==> src/rtl/adder_share_arbiter.sv <==
// -----------------------------------------------------------------------------
// adder_share_arbiter
//   Shares one WIDTH-bit adder (A + B + carry_in) among NUM_REQ requesters.
//   Round-robin grant, operands registered on accept, one compute cycle,
//   result registered and held until the consumer takes it. One transaction
//   in flight at a time, so sustained throughput is one result per 2 cycles.
//
// Optional feature: define ADDER_SHARE_OVF_EN to add the rsp_ovf port
// (signed two's-complement overflow of the registered sum).
//
// Ports
//   clk        clock, rising edge
//   rst_n      asynchronous active-low reset
//   req_valid  per-requester operand valid
//   req_ready  one-hot grant/accept (combinational, may follow rsp_ready)
//   req_a      operand A, requester i at [i*WIDTH +: WIDTH]
//   req_b      operand B, same packing
//   req_cin    per-requester carry in
//   rsp_valid  result valid
//   rsp_ready  result consumer ready
//   rsp_id     requester index owning the result
//   rsp_sum    low WIDTH bits of A + B + cin
//   rsp_cout   carry out (bit WIDTH of the sum)
//   rsp_ovf    signed overflow (only with ADDER_SHARE_OVF_EN)
// -----------------------------------------------------------------------------
module adder_share_arbiter #(
  parameter int NUM_REQ = 4,
  parameter int WIDTH   = 64,
  parameter int IDW     = 2
) (
  input  logic                     clk,
  input  logic                     rst_n,
  input  logic [NUM_REQ-1:0]       req_valid,
  output logic [NUM_REQ-1:0]       req_ready,
  input  logic [NUM_REQ*WIDTH-1:0] req_a,
  input  logic [NUM_REQ*WIDTH-1:0] req_b,
  input  logic [NUM_REQ-1:0]       req_cin,
  output logic                     rsp_valid,
  input  logic                     rsp_ready,
  output logic [IDW-1:0]           rsp_id,
  output logic [WIDTH-1:0]         rsp_sum,
  output logic                     rsp_cout
`ifdef ADDER_SHARE_OVF_EN
  ,
  output logic                     rsp_ovf
`endif
);

  typedef enum logic [1:0] {
    ST_IDLE = 2'd0,
    ST_CALC = 2'd1,
    ST_RESP = 2'd2
  } state_e;

  state_e             state_q, state_d;
  logic [IDW-1:0]     rr_ptr_q, rr_ptr_d;
  logic [WIDTH-1:0]   a_q, b_q;
  logic               cin_q;
  logic [IDW-1:0]     id_q;
  logic               rsp_valid_q;
  logic [IDW-1:0]     rsp_id_q;
  logic [WIDTH-1:0]   rsp_sum_q;
  logic               rsp_cout_q;

  logic               grant_found_s;
  logic [IDW-1:0]     grant_idx_s;
  logic [IDW:0]       cand_s;
  logic               accept_en_s;
  logic               accept_s;
  logic [WIDTH:0]     sum_s;

`ifdef ADDER_SHARE_OVF_EN
  logic               rsp_ovf_q;

  // Signed overflow: operands agree in sign but the result does not.
  function automatic logic ovf_f(input logic a_msb, input logic b_msb, input logic s_msb);
    return (a_msb == b_msb) && (s_msb != a_msb);
  endfunction
`endif

  // Round-robin search: first valid requester at or after rr_ptr, wrapping.
  always_comb begin
    grant_found_s = 1'b0;
    grant_idx_s   = {IDW{1'b0}};
    cand_s        = {(IDW+1){1'b0}};
    for (int k = 0; k < NUM_REQ; k++) begin
      cand_s = {1'b0, rr_ptr_q} + (IDW+1)'(k);
      if (cand_s >= (IDW+1)'(NUM_REQ)) begin
        cand_s = cand_s - (IDW+1)'(NUM_REQ);
      end else begin
        cand_s = cand_s;
      end
      if (!grant_found_s && req_valid[cand_s[IDW-1:0]]) begin
        grant_found_s = 1'b1;
        grant_idx_s   = cand_s[IDW-1:0];
      end else begin
        grant_idx_s   = grant_idx_s;
      end
    end
    if (grant_idx_s == IDW'(NUM_REQ-1)) begin
      rr_ptr_d = {IDW{1'b0}};
    end else begin
      rr_ptr_d = grant_idx_s + IDW'(1);
    end
  end

  // FSM output decode: when new operands may be accepted, and the grant.
  always_comb begin
    case (state_q)
      ST_IDLE: accept_en_s = 1'b1;
      ST_RESP: accept_en_s = rsp_ready;
      ST_CALC: accept_en_s = 1'b0;
      default: accept_en_s = 1'b0;
    endcase
    // Grant is forced low while reset is held so nothing is offered mid-reset.
    if (rst_n && accept_en_s && grant_found_s) begin
      req_ready = {{(NUM_REQ-1){1'b0}}, 1'b1} << grant_idx_s;
    end else begin
      req_ready = {NUM_REQ{1'b0}};
    end
    accept_s = |(req_valid & req_ready);
  end

  // FSM next-state logic.
  always_comb begin
    case (state_q)
      ST_IDLE: state_d = accept_s ? ST_CALC : ST_IDLE;
      ST_CALC: state_d = ST_RESP;
      ST_RESP: begin
        if (rsp_ready) begin
          state_d = accept_s ? ST_CALC : ST_IDLE;
        end else begin
          state_d = ST_RESP;
        end
      end
      default: state_d = ST_IDLE;
    endcase
  end

  // FSM state register.
  always_ff @(posedge clk or negedge rst_n) begin
    if (!rst_n) begin
      state_q <= ST_IDLE;
    end else begin
      state_q <= state_d;
    end
  end

  assign sum_s = {1'b0, a_q} + {1'b0, b_q} + {{WIDTH{1'b0}}, cin_q};

  // Operand capture on accept and round-robin pointer advance.
  always_ff @(posedge clk or negedge rst_n) begin
    if (!rst_n) begin
      rr_ptr_q <= {IDW{1'b0}};
      a_q      <= {WIDTH{1'b0}};
      b_q      <= {WIDTH{1'b0}};
      cin_q    <= 1'b0;
      id_q     <= {IDW{1'b0}};
    end else if (accept_s) begin
      rr_ptr_q <= rr_ptr_d;
      a_q      <= req_a[grant_idx_s*WIDTH +: WIDTH];
      b_q      <= req_b[grant_idx_s*WIDTH +: WIDTH];
      cin_q    <= req_cin[grant_idx_s];
      id_q     <= grant_idx_s;
    end
  end

  // Result registers: loaded only on the CALC->RESP edge, so they hold in RESP.
  always_ff @(posedge clk or negedge rst_n) begin
    if (!rst_n) begin
      rsp_valid_q <= 1'b0;
      rsp_id_q    <= {IDW{1'b0}};
      rsp_sum_q   <= {WIDTH{1'b0}};
      rsp_cout_q  <= 1'b0;
`ifdef ADDER_SHARE_OVF_EN
      rsp_ovf_q   <= 1'b0;
`endif
    end else begin
      rsp_valid_q <= (state_d == ST_RESP);
      if (state_q == ST_CALC) begin
        rsp_id_q   <= id_q;
        rsp_sum_q  <= sum_s[WIDTH-1:0];
        rsp_cout_q <= sum_s[WIDTH];
`ifdef ADDER_SHARE_OVF_EN
        rsp_ovf_q  <= ovf_f(a_q[WIDTH-1], b_q[WIDTH-1], sum_s[WIDTH-1]);
`endif
      end
    end
  end

  assign rsp_valid = rsp_valid_q;
  assign rsp_id    = rsp_id_q;
  assign rsp_sum   = rsp_sum_q;
  assign rsp_cout  = rsp_cout_q;
`ifdef ADDER_SHARE_OVF_EN
  assign rsp_ovf   = rsp_ovf_q;
`endif

endmodule

==> config.mk <==
export PLATFORM = ihp-sg13g2
export DESIGN_NAME = adder_share_arbiter
export DESIGN_NICKNAME = d
export VERILOG_FILES = /design/src/rtl/adder_share_arbiter.sv
export SDC_FILE = /design/constraint.sdc
export NUM_CORES = 1
export LEC_CHECK = 0
export ABC_AREA = 1
export ABC_CLOCK_PERIOD_IN_PS = 2950
export BUFFER_PORTS_ARGS = -buffer_cell sg13g2_buf_2
export CORE_MARGIN = 35
export CORE_UTILIZATION = 50
export CTS_CLUSTER_DIAMETER = 150
export DETAILED_ROUTE_END_ITERATION = 8
export HOLD_SLACK_MARGIN = 0.08
export PLACE_DENSITY_LB_ADDON = 0.15
export SLEW_MARGIN = 5
export SYNTH_ARGS = -nofsm -noshare
export SYNTH_HDL_FRONTEND = slang
export SYNTH_SLANG_ARGS = --single-unit
export TNS_END_PERCENT = 30
==> constraint.sdc <==
create_clock -name clk -period 2.95 [get_ports clk]
set_input_delay 0.59 -clock clk [delete_from_list [all_inputs] [get_ports clk]]
set_output_delay 0.59 -clock clk [all_outputs]
set_load 0.05 [all_outputs]
-- Word-level counts from Yosys, hierarchy flattened
Cells that the tools add are included.
- bits in registers: 203
- input port bits: 523
- output and inout port bits: 72
- word-level logic and storage cells: 75
- add/subtract/negate cells: 10
- order comparisons: 9
- eq/ne operators: 4
- shift operators: 3
- multiplexer cells: 28
- bitwise gates (word level): 1
- reduce and logical (&&, ||, !) cells: 10
- operators with widths (cell ; count):
    indexed part select 256 x 9 -> 64 bit ; 2
    adder 64 x 64 -> 65 bit ; 1
    adder 65 x 1 -> 65 bit ; 1
    two-way mux 2 bit ; 10
    < comparator 2 x 3 -> 1 bit (second input constant) ; 5
    binary-select mux 1 bit (select 2 bit) ; 5
    two-way mux 1 bit ; 10
    >= comparator 3 bit (second input constant) ; 3
    subtractor 2 x 1 -> 2 bit (second input constant) ; 4
    adder 2 x 2 -> 3 bit (second input constant) ; 2
    == test 2 bit (second input constant) ; 3
    one-hot mux 2 bit (3 select lines) ; 1
    logical AND 1 bit ; 5
    bitwise AND 4 bit ; 1
    two-way mux 4 bit ; 1
    OR reduction 4 bit ; 1
    << shifter 1 x 2 -> 4 bit (first input constant) ; 1
    adder 2 x 1 -> 3 bit (second input constant) ; 1
    >= comparator 2 x 3 -> 1 bit (second input constant) ; 1
    zero test 1 bit ; 3
    adder 2 x 1 -> 2 bit (second input constant) ; 1
    == test 2 x 1 -> 1 bit (second input constant) ; 1
    zero test 2 bit ; 1
    one-hot mux 1 bit (2 select lines) ; 1

-- Depth between registers and ports, before layout
Gate-level depths: netlist (run 1).
- depth after elaboration: 22
- mapped depth: 44
- depth with buffers taken out: 44

-- Worst setup path after synthesis (run 1)
OpenSTA, ideal clock, no wires.
- kind: reg-to-reg
- start: register a_q[0]
- end: register rsp_sum_q[58] (netlist: rsp_sum[58])
- arrival time: 2.423 ns
- data required time: 2.824 ns
- setup slack: 0.401 ns
- cell stages (with the launch flop): 45
- buffers on the path: 0
- period minus slack after synthesis: 2.549 ns
- path through: dfrbpq_1 nor2_2 o21ai_1 nand2_2 nand2_2 nand2_2 nand2_2 nand2_2 nand2_2 nand2_2 nand2_2 nand3_1 nand2_2 nand2_2 nand2_2 nand2_2 nand2_2 nand2_2 [... 9 more ...] nand2_2 nand2_2 nand3_1 nand2_2 nand3_1 nand2_2 nand2_2 nand2_2 nand2_2 nand2_2 nand2_1 nand2_2 nand2_1 nand2_2 nand2_1 nand2_1 xnor2_1 a21oi_1
- cells in the longest elaborated chain, start to end: 2
- RTL lines (item ; line ; text):
    start, declared ; 57 ; logic [WIDTH-1:0] a_q, b_q;
    start signal, assigned ; 155 ; a_q <= {WIDTH{1'b0}};
    start signal, assigned ; 161 ; a_q <= req_a[grant_idx_s*WIDTH +: WIDTH];
    adder 64 x 64 -> 65 bit ; 149 ; assign sum_s = {1'b0, a_q} + {1'b0, b_q} + {{WIDTH{1'b0}}, cin_q};
    adder 65 x 1 -> 65 bit ; 149 ;
    end signal, assigned ; 173 ; rsp_sum_q <= {WIDTH{1'b0}};
    end signal, assigned ; 182 ; rsp_sum_q <= sum_s[WIDTH-1:0];
    end, declared ; 62 ; logic [WIDTH-1:0] rsp_sum_q;
Every way passes these cells.
A chain may end at the register's enable or synchronous reset.

-- Worst setup path after layout (run 1)
- start: register b_q[0]
- end: register rsp_sum_q[1] (netlist: rsp_sum[1])
- cells in the longest elaborated chain, start to end: 2
- RTL lines (item ; line ; text):
    start, declared ; 57 ;
    start signal, assigned ; 156 ; b_q <= {WIDTH{1'b0}};
    start signal, assigned ; 162 ; b_q <= req_b[grant_idx_s*WIDTH +: WIDTH];
    adder 64 x 64 -> 65 bit ; 149 ;
    adder 65 x 1 -> 65 bit ; 149 ;
Every way passes these cells.

==> results of run 1 <==
==> area by class of cell <==
type	count	area [µm²]
flip-flops and latches	202	9900
inverters	177	971
repair buffers	870	7480
clock buffers	34	1430
fillers	2438	15100
multi-input cells	1259	12300
==> metal layers <==
| layer | global-route usage [%] | part of all wire (%) |
|---|---|---|
| Metal2 | 30.9 | 51 |
| Metal3 | 20.6 | 44 |
| Metal4 | 0.166 | 4.7 |
| Metal5 | 0 | 0.051 |
==> cells in the mapped netlist, types with 6 or more instances <==
cell,count
dfrbpq_1,202
xor2_1,11
a21o_1,97
nand2b_1,11
inv_1,175
a21oi_1,256
nor2b_1,26
o21ai_1,35
a22oi_1,223
and2_1,48
nand2_1,139
nand2_2,66
a221oi_1,38
buf_1,104
nor3_1,6
nor2_1,212
xnor2_1,52
nand3_1,31
==> worst paths after layout <==
path	from	to	slack, ns
worst max register to register	b_q[0]	rsp_sum[1]	-0.23
worst min register to register	state_q[0]	rsp_valid	0.28
max in group asynchronous	rst_n	rsp_sum[43]	0.98
worst max-delay path	b_q[0]	rsp_sum[1]	-0.23
worst min-delay path	state_q[0]	rsp_valid	0.28
min in group asynchronous	rst_n	rsp_sum[8]	0.49
==> repair_timing <==
item	CTS	global route
gates resized for setup	0	26
setup buffers	1	77
pin swaps	1	5
setup endpoints to repair	1	14
==> stage by stage <==
step	hold slack [ns]	instance area, µm²
floorplan	0.257	24000
global placement	0.265	30000
detailed placement	0.273	30000
CTS	0.281	31500
global route	0.292	32100
finish	0.281	32100
==> critical path: cells and delay by family (launching register included) <==
family | cells | cell delay [ns]
AND/OR/NAND/NOR | 1 | 0.04
flip-flops | 1 | 0.19
buffers and inverters | 34 | 2.49
XOR/XNOR | 1 | 0.10
AO/OA/AOI/OAI | 2 | 0.22
==> sequential cells by signal, summed over array words and instances (netlist names) <==
name / cells
rsp_sum: 64
b_q: 64
rr_ptr_q: 2
state_q: 1
id_q: 2
cin_q: 1
rsp_cout: 1
rsp_id: 2
rsp_valid: 1
a_q: 64
==> kinds of logic after synthesis <==
family / share of synthesized area [%]
compound gates: 28.6
xor+xnor: 3.82
buf+inv: 7.71
flops: 41.3
simple gates: 18.6
==> out/metrics.yaml, run 1 <==
boundaryPins: 595
crit_slowest_cell: "dfrbpq_2"
num_vias: 15700
core-area_um2: 47200
max_slew_margin_pct: 87.6
worst_slack_ns: -0.225
via_per_inst: 6.19
crit_path_start_kind: "flip-flop"
postRouteAntennaNets: 0
critPathCaptureType: "flip-flop"
postSynthCellCount: 1747
grt_use_total_pct: 12.7
antenna_found_initial: 0
synth_cell_types: 28
die_area_um2: 83500
violations: "setup timing"
taps: 0
drc: 0
synthesis.nets: 2270
status: "finished, violations left"
final_cells: 2542
route.final.wire_length_um: 87000
drv_slew: 0
final_core_util_pct: 68.0
rsz0062_at_grt: "yes"
wl_metal3_um: 38700
start_util_pct: 50.8
wl_metal2_um: 44200
finClkSkew_ns: 0.0121
clkTransAtPathRegs_ns: 0.03
pre_cts_slack_ns: 0.0264
ys_seq_area_share_pct: 41.3
cts_tree: "done"
cts.sinks: 202
synth_area_um2: 24000
worstMarginPinSlew_ns: 0.312
hpwl_um: 74800
yosysTopAreaCell: "dfrbpq_1"
die_x_um: 289
crit_path_frequent_cell: "buf_1"
ys_ff_latch: 202
yosys_warnings: 1
clk_latency_ns: 0.31
hold_class: "flip-flop to flip-flop"
grt_pass1_wl_um: 119000
wl_metal4_um: 4080
cp_data_required_time_ns: 3.13
root_buffer: "buf_8"
htree_levels: 2
synth_ff_type: "dfrbpq_1"
tns_ns: -0.241
hold_violations: 0
crit_fanout: 3
firstDrtPassIters: 4
r2r_cells: 38
setup_violations: 3
netlist_top_cells_area: "dfrbpq_1 (41%), a22oi_1 (10%), a21oi_1 (9.7%), nor2_1 (6.4%), a21o_1 (5.1%)"
area_growth_pct: 33.8
hold_depth: 1
drt-wirelength-per-cell_um: 34.2
holdBufCountCts: 0
period_share_pct: 108
overflow: 0
crit_path_max_incr_delay_ns: 0.19
grt_pass1_vias: 15200
synth_top_area_share_pct: 41.3
drv_fanout: 0
fin_crit_ns: 3.18
max_freq_mhz: 315
grt_max_degree: 9
globalplace.congestion: 0.671
final_cell_mix: "buf_2 (612), buf_1 (254), a21oi_1 (253), a22oi_1 (223), nor2_1 (212)"
detail_route.iter0.violations: 1294
drv_cap: 0
placed_cells: 2432
clk_path_buf_depth: 3
worstPathArrival_ns: 3.35
nNetsFinal: 3064
final_common_cell: "buf_2"
placementRows: 57
port_buffers: 594
critPathKind: "flip-flop to flip-flop"
die_height_um: 289
cts_buffers: 31
diodes: 0
drive_gt1_share_pct: 29.2
syn_avg_cell_area_um2: 13.7
Power of run 1 is not shown: default switching activity piles up to over one toggle a cycle in this logic, so the estimate is an artifact.
==> run 2: changes to the inputs <==
- ABC_AREA: 1 -> not set
==> out/metrics.yaml, run 2 <==
cp_data_required_time_ns: 3.13  # about the same
yosys_warnings: 1  # unchanged
worstMarginPinSlew_ns: 0.536  # +0.224 ns
ys_seq_area_share_pct: 35.7  # -5.6 points
power_mw: 17.5
globalplace.congestion: 0.627  # -6.6%
tns_ns: 0  # +0.241 ns
status: "completed"
netlist_top_cells_area: "dfrbpq_1 (36%), mux4_1 (18%), mux2_1 (6.7%), o21ai_1 (5.2%), nand2_1 (4.0%)"
grtUsagemetal4_pct: 0.103  # -0.062 points
firstDrtPassIters: 4  # unchanged
diodes: 0  # unchanged
detail_route.iter0.violations: 683  # -47%
cts_resized: 0  # unchanged
cts_setup_buffers: 0  # -1
drv_fanout: 0  # unchanged
grtUsagemetal2_pct: 26.2  # -4.7 points
reg2reg_slack_ns: 0.37  # +0.60 ns
r2r_cells: 13  # -66%
drive_gt1_share_pct: 31.1  # +2.0 points
crit_path_start_kind: "flip-flop"
nNetsFinal: 2659  # -13%
clkTransAtPathRegs_ns: 0.03  # about the same
hold_class: "flip-flop to flip-flop"
fin_crit_ns: 2.58  # -0.599 ns
grt_use_total_pct: 10.7  # -1.9 points
max_freq_mhz: 388  # +23%
drt-wirelength-per-cell_um: 37.9  # +11%
num_vias: 13600  # -13%
synth_top_area_share_pct: 35.7  # -5.6 points
hpwl_um: 70400  # -5.9%
postRouteAntennaNets: 0  # unchanged
r2r_start: "b_q[5]"
drv_cap: 0  # unchanged
period_share_pct: 87.3  # -20 points
placementRows: 61  # +7.0%
r2r-end: "rsp_sum[55]"
die_height_um: 305  # +5.7%
grt_pass1_wl_um: 113000  # -5.2%
synthesis.nets: 2093  # -7.8%
grt_pass1_vias: 14000  # -7.9%
synth_ff_type: "dfrbpq_1"
p_leak_nw: 1520
max_slew_margin_pct: 78.6  # -8.9 points
die_area_um2: 93300  # +12%
overflow: 0  # unchanged
syn_avg_cell_area_um2: 17.7  # +29%
hold_violations: 0  # unchanged
placed_cells: 2103  # -14%
hp-start: "rsp_sum[62]"
ys_ff_latch: 202  # unchanged
via_per_inst: 6.38  # +3.1%
route.final.wire_length_um: 81000  # -6.9%
final_cells: 2137  # -16%
critPathKind: "flip-flop to flip-flop"
final_core_util_pct: 62.1  # -5.9 points
synth_most_common_cell: "dfrbpq_1"
worstPathArrival_ns: 2.75  # -0.60 ns
finClkSkew_ns: 0.00798  # -0.00407 ns
core-area_um2: 54200  # +15%
synth_cell_types: 38  # +36%
setup_violations: 0  # -3
area_growth_pct: 21.6
final_cell_mix: "buf_2 (609), dfrbpq_1 (202), o21ai_1 (159), nand2_1 (151), buf_1 (137)"
postSynthCellCount: 1570  # -10%
grt_max_degree: 9  # unchanged
antenna_found_initial: 0  # unchanged
start_util_pct: 51.1  # +0.26 points
cts.sinks: 202  # unchanged
root_buffer: "buf_8"
htree_levels: 2  # unchanged
hold_depth: 2  # +1
top_usage_layer: "Metal2"
synth.top_cells.by_count: "dfrbpq_1 (202), o21ai_1 (159), nand2_1 (151)"
port_buffers: 594  # unchanged
clk_path_buf_depth: 3  # unchanged
min_to: "rsp_sum[62]"
boundaryPins: 595  # unchanged
critPathCaptureType: "flip-flop"
drc: 0  # unchanged
crit_fanout: 6  # +3
powerDensity_nw_per_um2: 519
drv_slew: 0  # unchanged
rsz0062_at_grt: "no"
die_x_um: 305  # +5.7%
use_metal3_pct: 17.5  # -3.2 points
final_common_cell: "buf_2"
clk_latency_ns: 0.30  # about the same
ir_worst_vdd_mv: 8.74
cts_buffers: 31  # unchanged
yosysTopAreaCell: "dfrbpq_1"
holdBufCountCts: 0  # unchanged
taps: 0  # unchanged
synth_area_um2: 27700  # +16%
cts_tree: "done"
[run 2: cell types whose count changed in the layout (fill, tap and decap cells not counted), moves of 103 or more]
cell,change
a21oi_1,-184
a22oi_1,-200
buf_1,-117
inv_1,-125
mux2_1,+103
mux4_1,+129
nor2_1,-135
o21ai_1,+124
[run 2: worst max path at each step]
stage	startpoint	to	slack, ns
floorplan	req_valid[3]	req_ready[3]	0.32
finish	b_q[5]	rsp_sum[55]	0.37
global placement	b_q[5]	rsp_sum[55]	0.48
detailed placement	b_q[5]	rsp_sum[55]	0.45
CTS	b_q[5]	rsp_sum[55]	0.42
global route	b_q[5]	rsp_sum[55]	0.22
[run 2: cells by family after synthesis]
| group | count (synthesis) | share of synthesized area [%] |
|---|---|---|
| flops | 202 | 35.7 |
| compound gates | 317 | 11.6 |
| xor+xnor | 122 | 6.39 |
| simple gates | 431 | 13.5 |
| mux | 232 | 24.5 |
| buf+inv | 266 | 8.31 |
[run 2: metal layers]
layer / up-vias / wire length [µm]
Metal1: 7013 / -
Metal5: - / 3
Metal3: 239 / 36100
Metal4: 2 / 1570
Metal2: 6373 / 43300
[run 2: critical path, stage by stage, from the launching register on]
cell and delay (ns):
dfrbpq_1 0.20, buf_1 0.14, nor3_2 0.13, nor3_1 0.06, o21ai_1 0.22, a21oi_2 0.11, a221oi_1 0.45, a21oi_2 0.23
o21ai_1 0.26, nand2_2 0.16, a221oi_1 0.21, nor2_2 0.10, xnor2_1 0.10, o21ai_1 0.08
[run 2: through the flow]
step                setup WS, ns  hold WS (ns)  instance area, µm²
finish                     0.373         0.280               33700
global route               0.219         0.300               33700
CTS                        0.423         0.283               33700
detailed placement         0.445         0.275               32300
global placement           0.475         0.272               32300
floorplan                  0.315         0.278               27700
[run 2: power breakdown]
| group | switching [mW] | total [mW] | internal [mW] |
|---|---|---|---|
| logic | 4.64 | 8.65 | 4.01 |
| registers | 0.965 | 6.50 | 5.53 |
| clock network | 0.802 | 2.35 | 1.54 |
[run 2: layout make-up]
class,instances,area (µm²)
clock buffers,34,1430
flip-flops and latches,202,9900
fillers,2761,20500
repair buffers,749,6580
inverters,50,272
multi-input cells,1102,15500
Power figures use the tool's default switching activity.
==> run 3: changes to the inputs <==
- ABC_CLOCK_PERIOD_IN_PS: 2950 -> 2760
- clock period: 2.95 -> 2.76 ns (I/O delays scaled with it)
==> out/metrics.yaml, run 3 (same netlist as run 2, synthesis figures left out) <==
drv_fanout: 0  # unchanged
max_slew_margin_pct: 83.6  # +5.0 points
route.final.wire_length_um: 80900  # about the same
hold_violations: 0  # unchanged
detail_route.iter0.violations: 748  # +9.5%
num_vias: 13700  # +0.38%
drv_cap: 0  # unchanged
ir_worst_vdd_mv: 13.0  # +49%
grt_pass1_wl_um: 113000  # -0.33%
diodes: 0  # unchanged
tns_ns: 0  # unchanged
p_leak_nw: 1520  # -0.12%
drt-wirelength-per-cell_um: 37.9  # about the same
max_freq_mhz: 409  # +5.3%
critPathCaptureType: "flip-flop"
whs_ns: 0.280  # -0.000145 ns
drive_gt1_share_pct: 31.4  # +0.33 points
grt_max_degree: 9  # unchanged
root_buffer: "buf_8"
placementRows: 61  # unchanged
die_height_um: 305  # unchanged
final_common_cell: "buf_2"
antenna_found_initial: 0  # unchanged
setup_violations: 0  # unchanged
fin_crit_ns: 2.45  # -0.130 ns
clkTransAtPathRegs_ns: 0.03  # about the same
taps: 0  # unchanged
power_mw: 18.7  # +6.8%
postRouteAntennaNets: 0  # unchanged
grt_use_total_pct: 10.7  # about the same
placed_cells: 2101  # -0.095%
final_cell_mix: "buf_2 (613), dfrbpq_1 (202), o21ai_1 (159), nand2_1 (151), buf_1 (130)"
die_area_um2: 93300  # unchanged
via_per_inst: 6.40  # +0.38%
globalplace.congestion: 0.625  # -0.30%
crit_path_start_kind: "flip-flop"
period_share_pct: 88.7  # +1.3 points
die_x_um: 305  # unchanged
clk_latency_ns: 0.31  # about the same
critPathKind: "flip-flop to flip-flop"
hold_class: "flip-flop to flip-flop"
boundaryPins: 595  # unchanged
status: "completed"
nNetsFinal: 2659  # unchanged
cp_data_required_time_ns: 2.93  # -0.20 ns
worstMarginPinSlew_ns: 0.411  # -0.125 ns
cts.sinks: 202  # unchanged
finClkSkew_ns: 0.0117  # +0.00371 ns
drv_slew: 0  # unchanged
htree_levels: 2  # unchanged
holdBufCountCts: 0  # unchanged
grt_pass1_vias: 14200  # +1.3%
firstDrtPassIters: 4  # unchanged
port_buffers: 594  # unchanged
rsz0062_at_grt: "no"
powerDensity_nw_per_um2: 554  # +6.7%
drc: 0  # unchanged
start_util_pct: 51.1  # unchanged
core-area_um2: 54200  # unchanged
cts_buffers: 31  # unchanged
clk_path_buf_depth: 3  # unchanged
crit_fanout: 6  # unchanged
overflow: 0  # unchanged
hpwl_um: 70100  # -0.42%
final_core_util_pct: 62.2  # +0.087 points
worstPathArrival_ns: 2.62  # -0.13 ns
final_cells: 2137  # unchanged
cts_tree: "done"
area_growth_pct: 21.8
==> run 3: path summary, 6_finish.rpt <==
check                           start          end  slack (ns)  cells after the start
max in group asynchronous       rst_n      a_q[27]        0.98                      6
max reg2reg                    b_q[5]  rsp_sum[59]        0.31                     13
min reg2reg                rsp_sum[0]   rsp_sum[0]        0.28                      2
max                            b_q[5]  rsp_sum[59]        0.31                     13
min                        rsp_sum[0]   rsp_sum[0]        0.28                      2
min in group asynchronous       rst_n      a_q[51]        0.53                      1
==> run 3: per-stage QoR <==
step	instance area (µm²)	worst slack (ns)
4_1_cts	33700	0.186
5_1_grt	33700	0.0829
2_1_floorplan	27700	0.201
6_report	33700	0.313
3_3_place_gp	32300	0.233
3_5_place_dp	32300	0.187
==> run 3: worst max-delay path: stages, from the launching register on <==
cell and delay, ns:
dfrbpq_1 0.23, buf_1 0.16, xor2_1 0.17, nand3_1 0.12
nor2_1 0.05, nand4_1 0.05, nand3b_1 0.28, a21o_1 0.26
a221oi_1 0.39, nor2_2 0.18, o21ai_1 0.15, o21ai_1 0.09
xnor2_1 0.10, o21ai_1 0.08
==> run 3: area by class of cell <==
type	count	area (µm²)
timing repair buffer	749	6630
clock buffer	34	1430
inverter	50	272
multi-input combinational	1102	15500
sequential	202	9900
fill	2781	20500
==> run 3: what timing repair did <==
action,CTS,global route
setup buffers,0,2
setup endpoints to repair,0,2
gates resized for setup,0,0
==> run 3: power by group <==
group          switching, mW  internal, mW
clock network          0.867          1.65
logic                   4.92          4.31
registers               1.02          5.91
==> run 3: layer usage <==
metal	global-route usage [%]	up-vias	wire (µm)	part of all wire (%)
Metal1	-	7005	-	-
Metal2	26.1	6383	42600	53
Metal3	17.6	291	36200	45
Metal4	0.0314	0	2150	2.7
Metal5	0	-	0	0
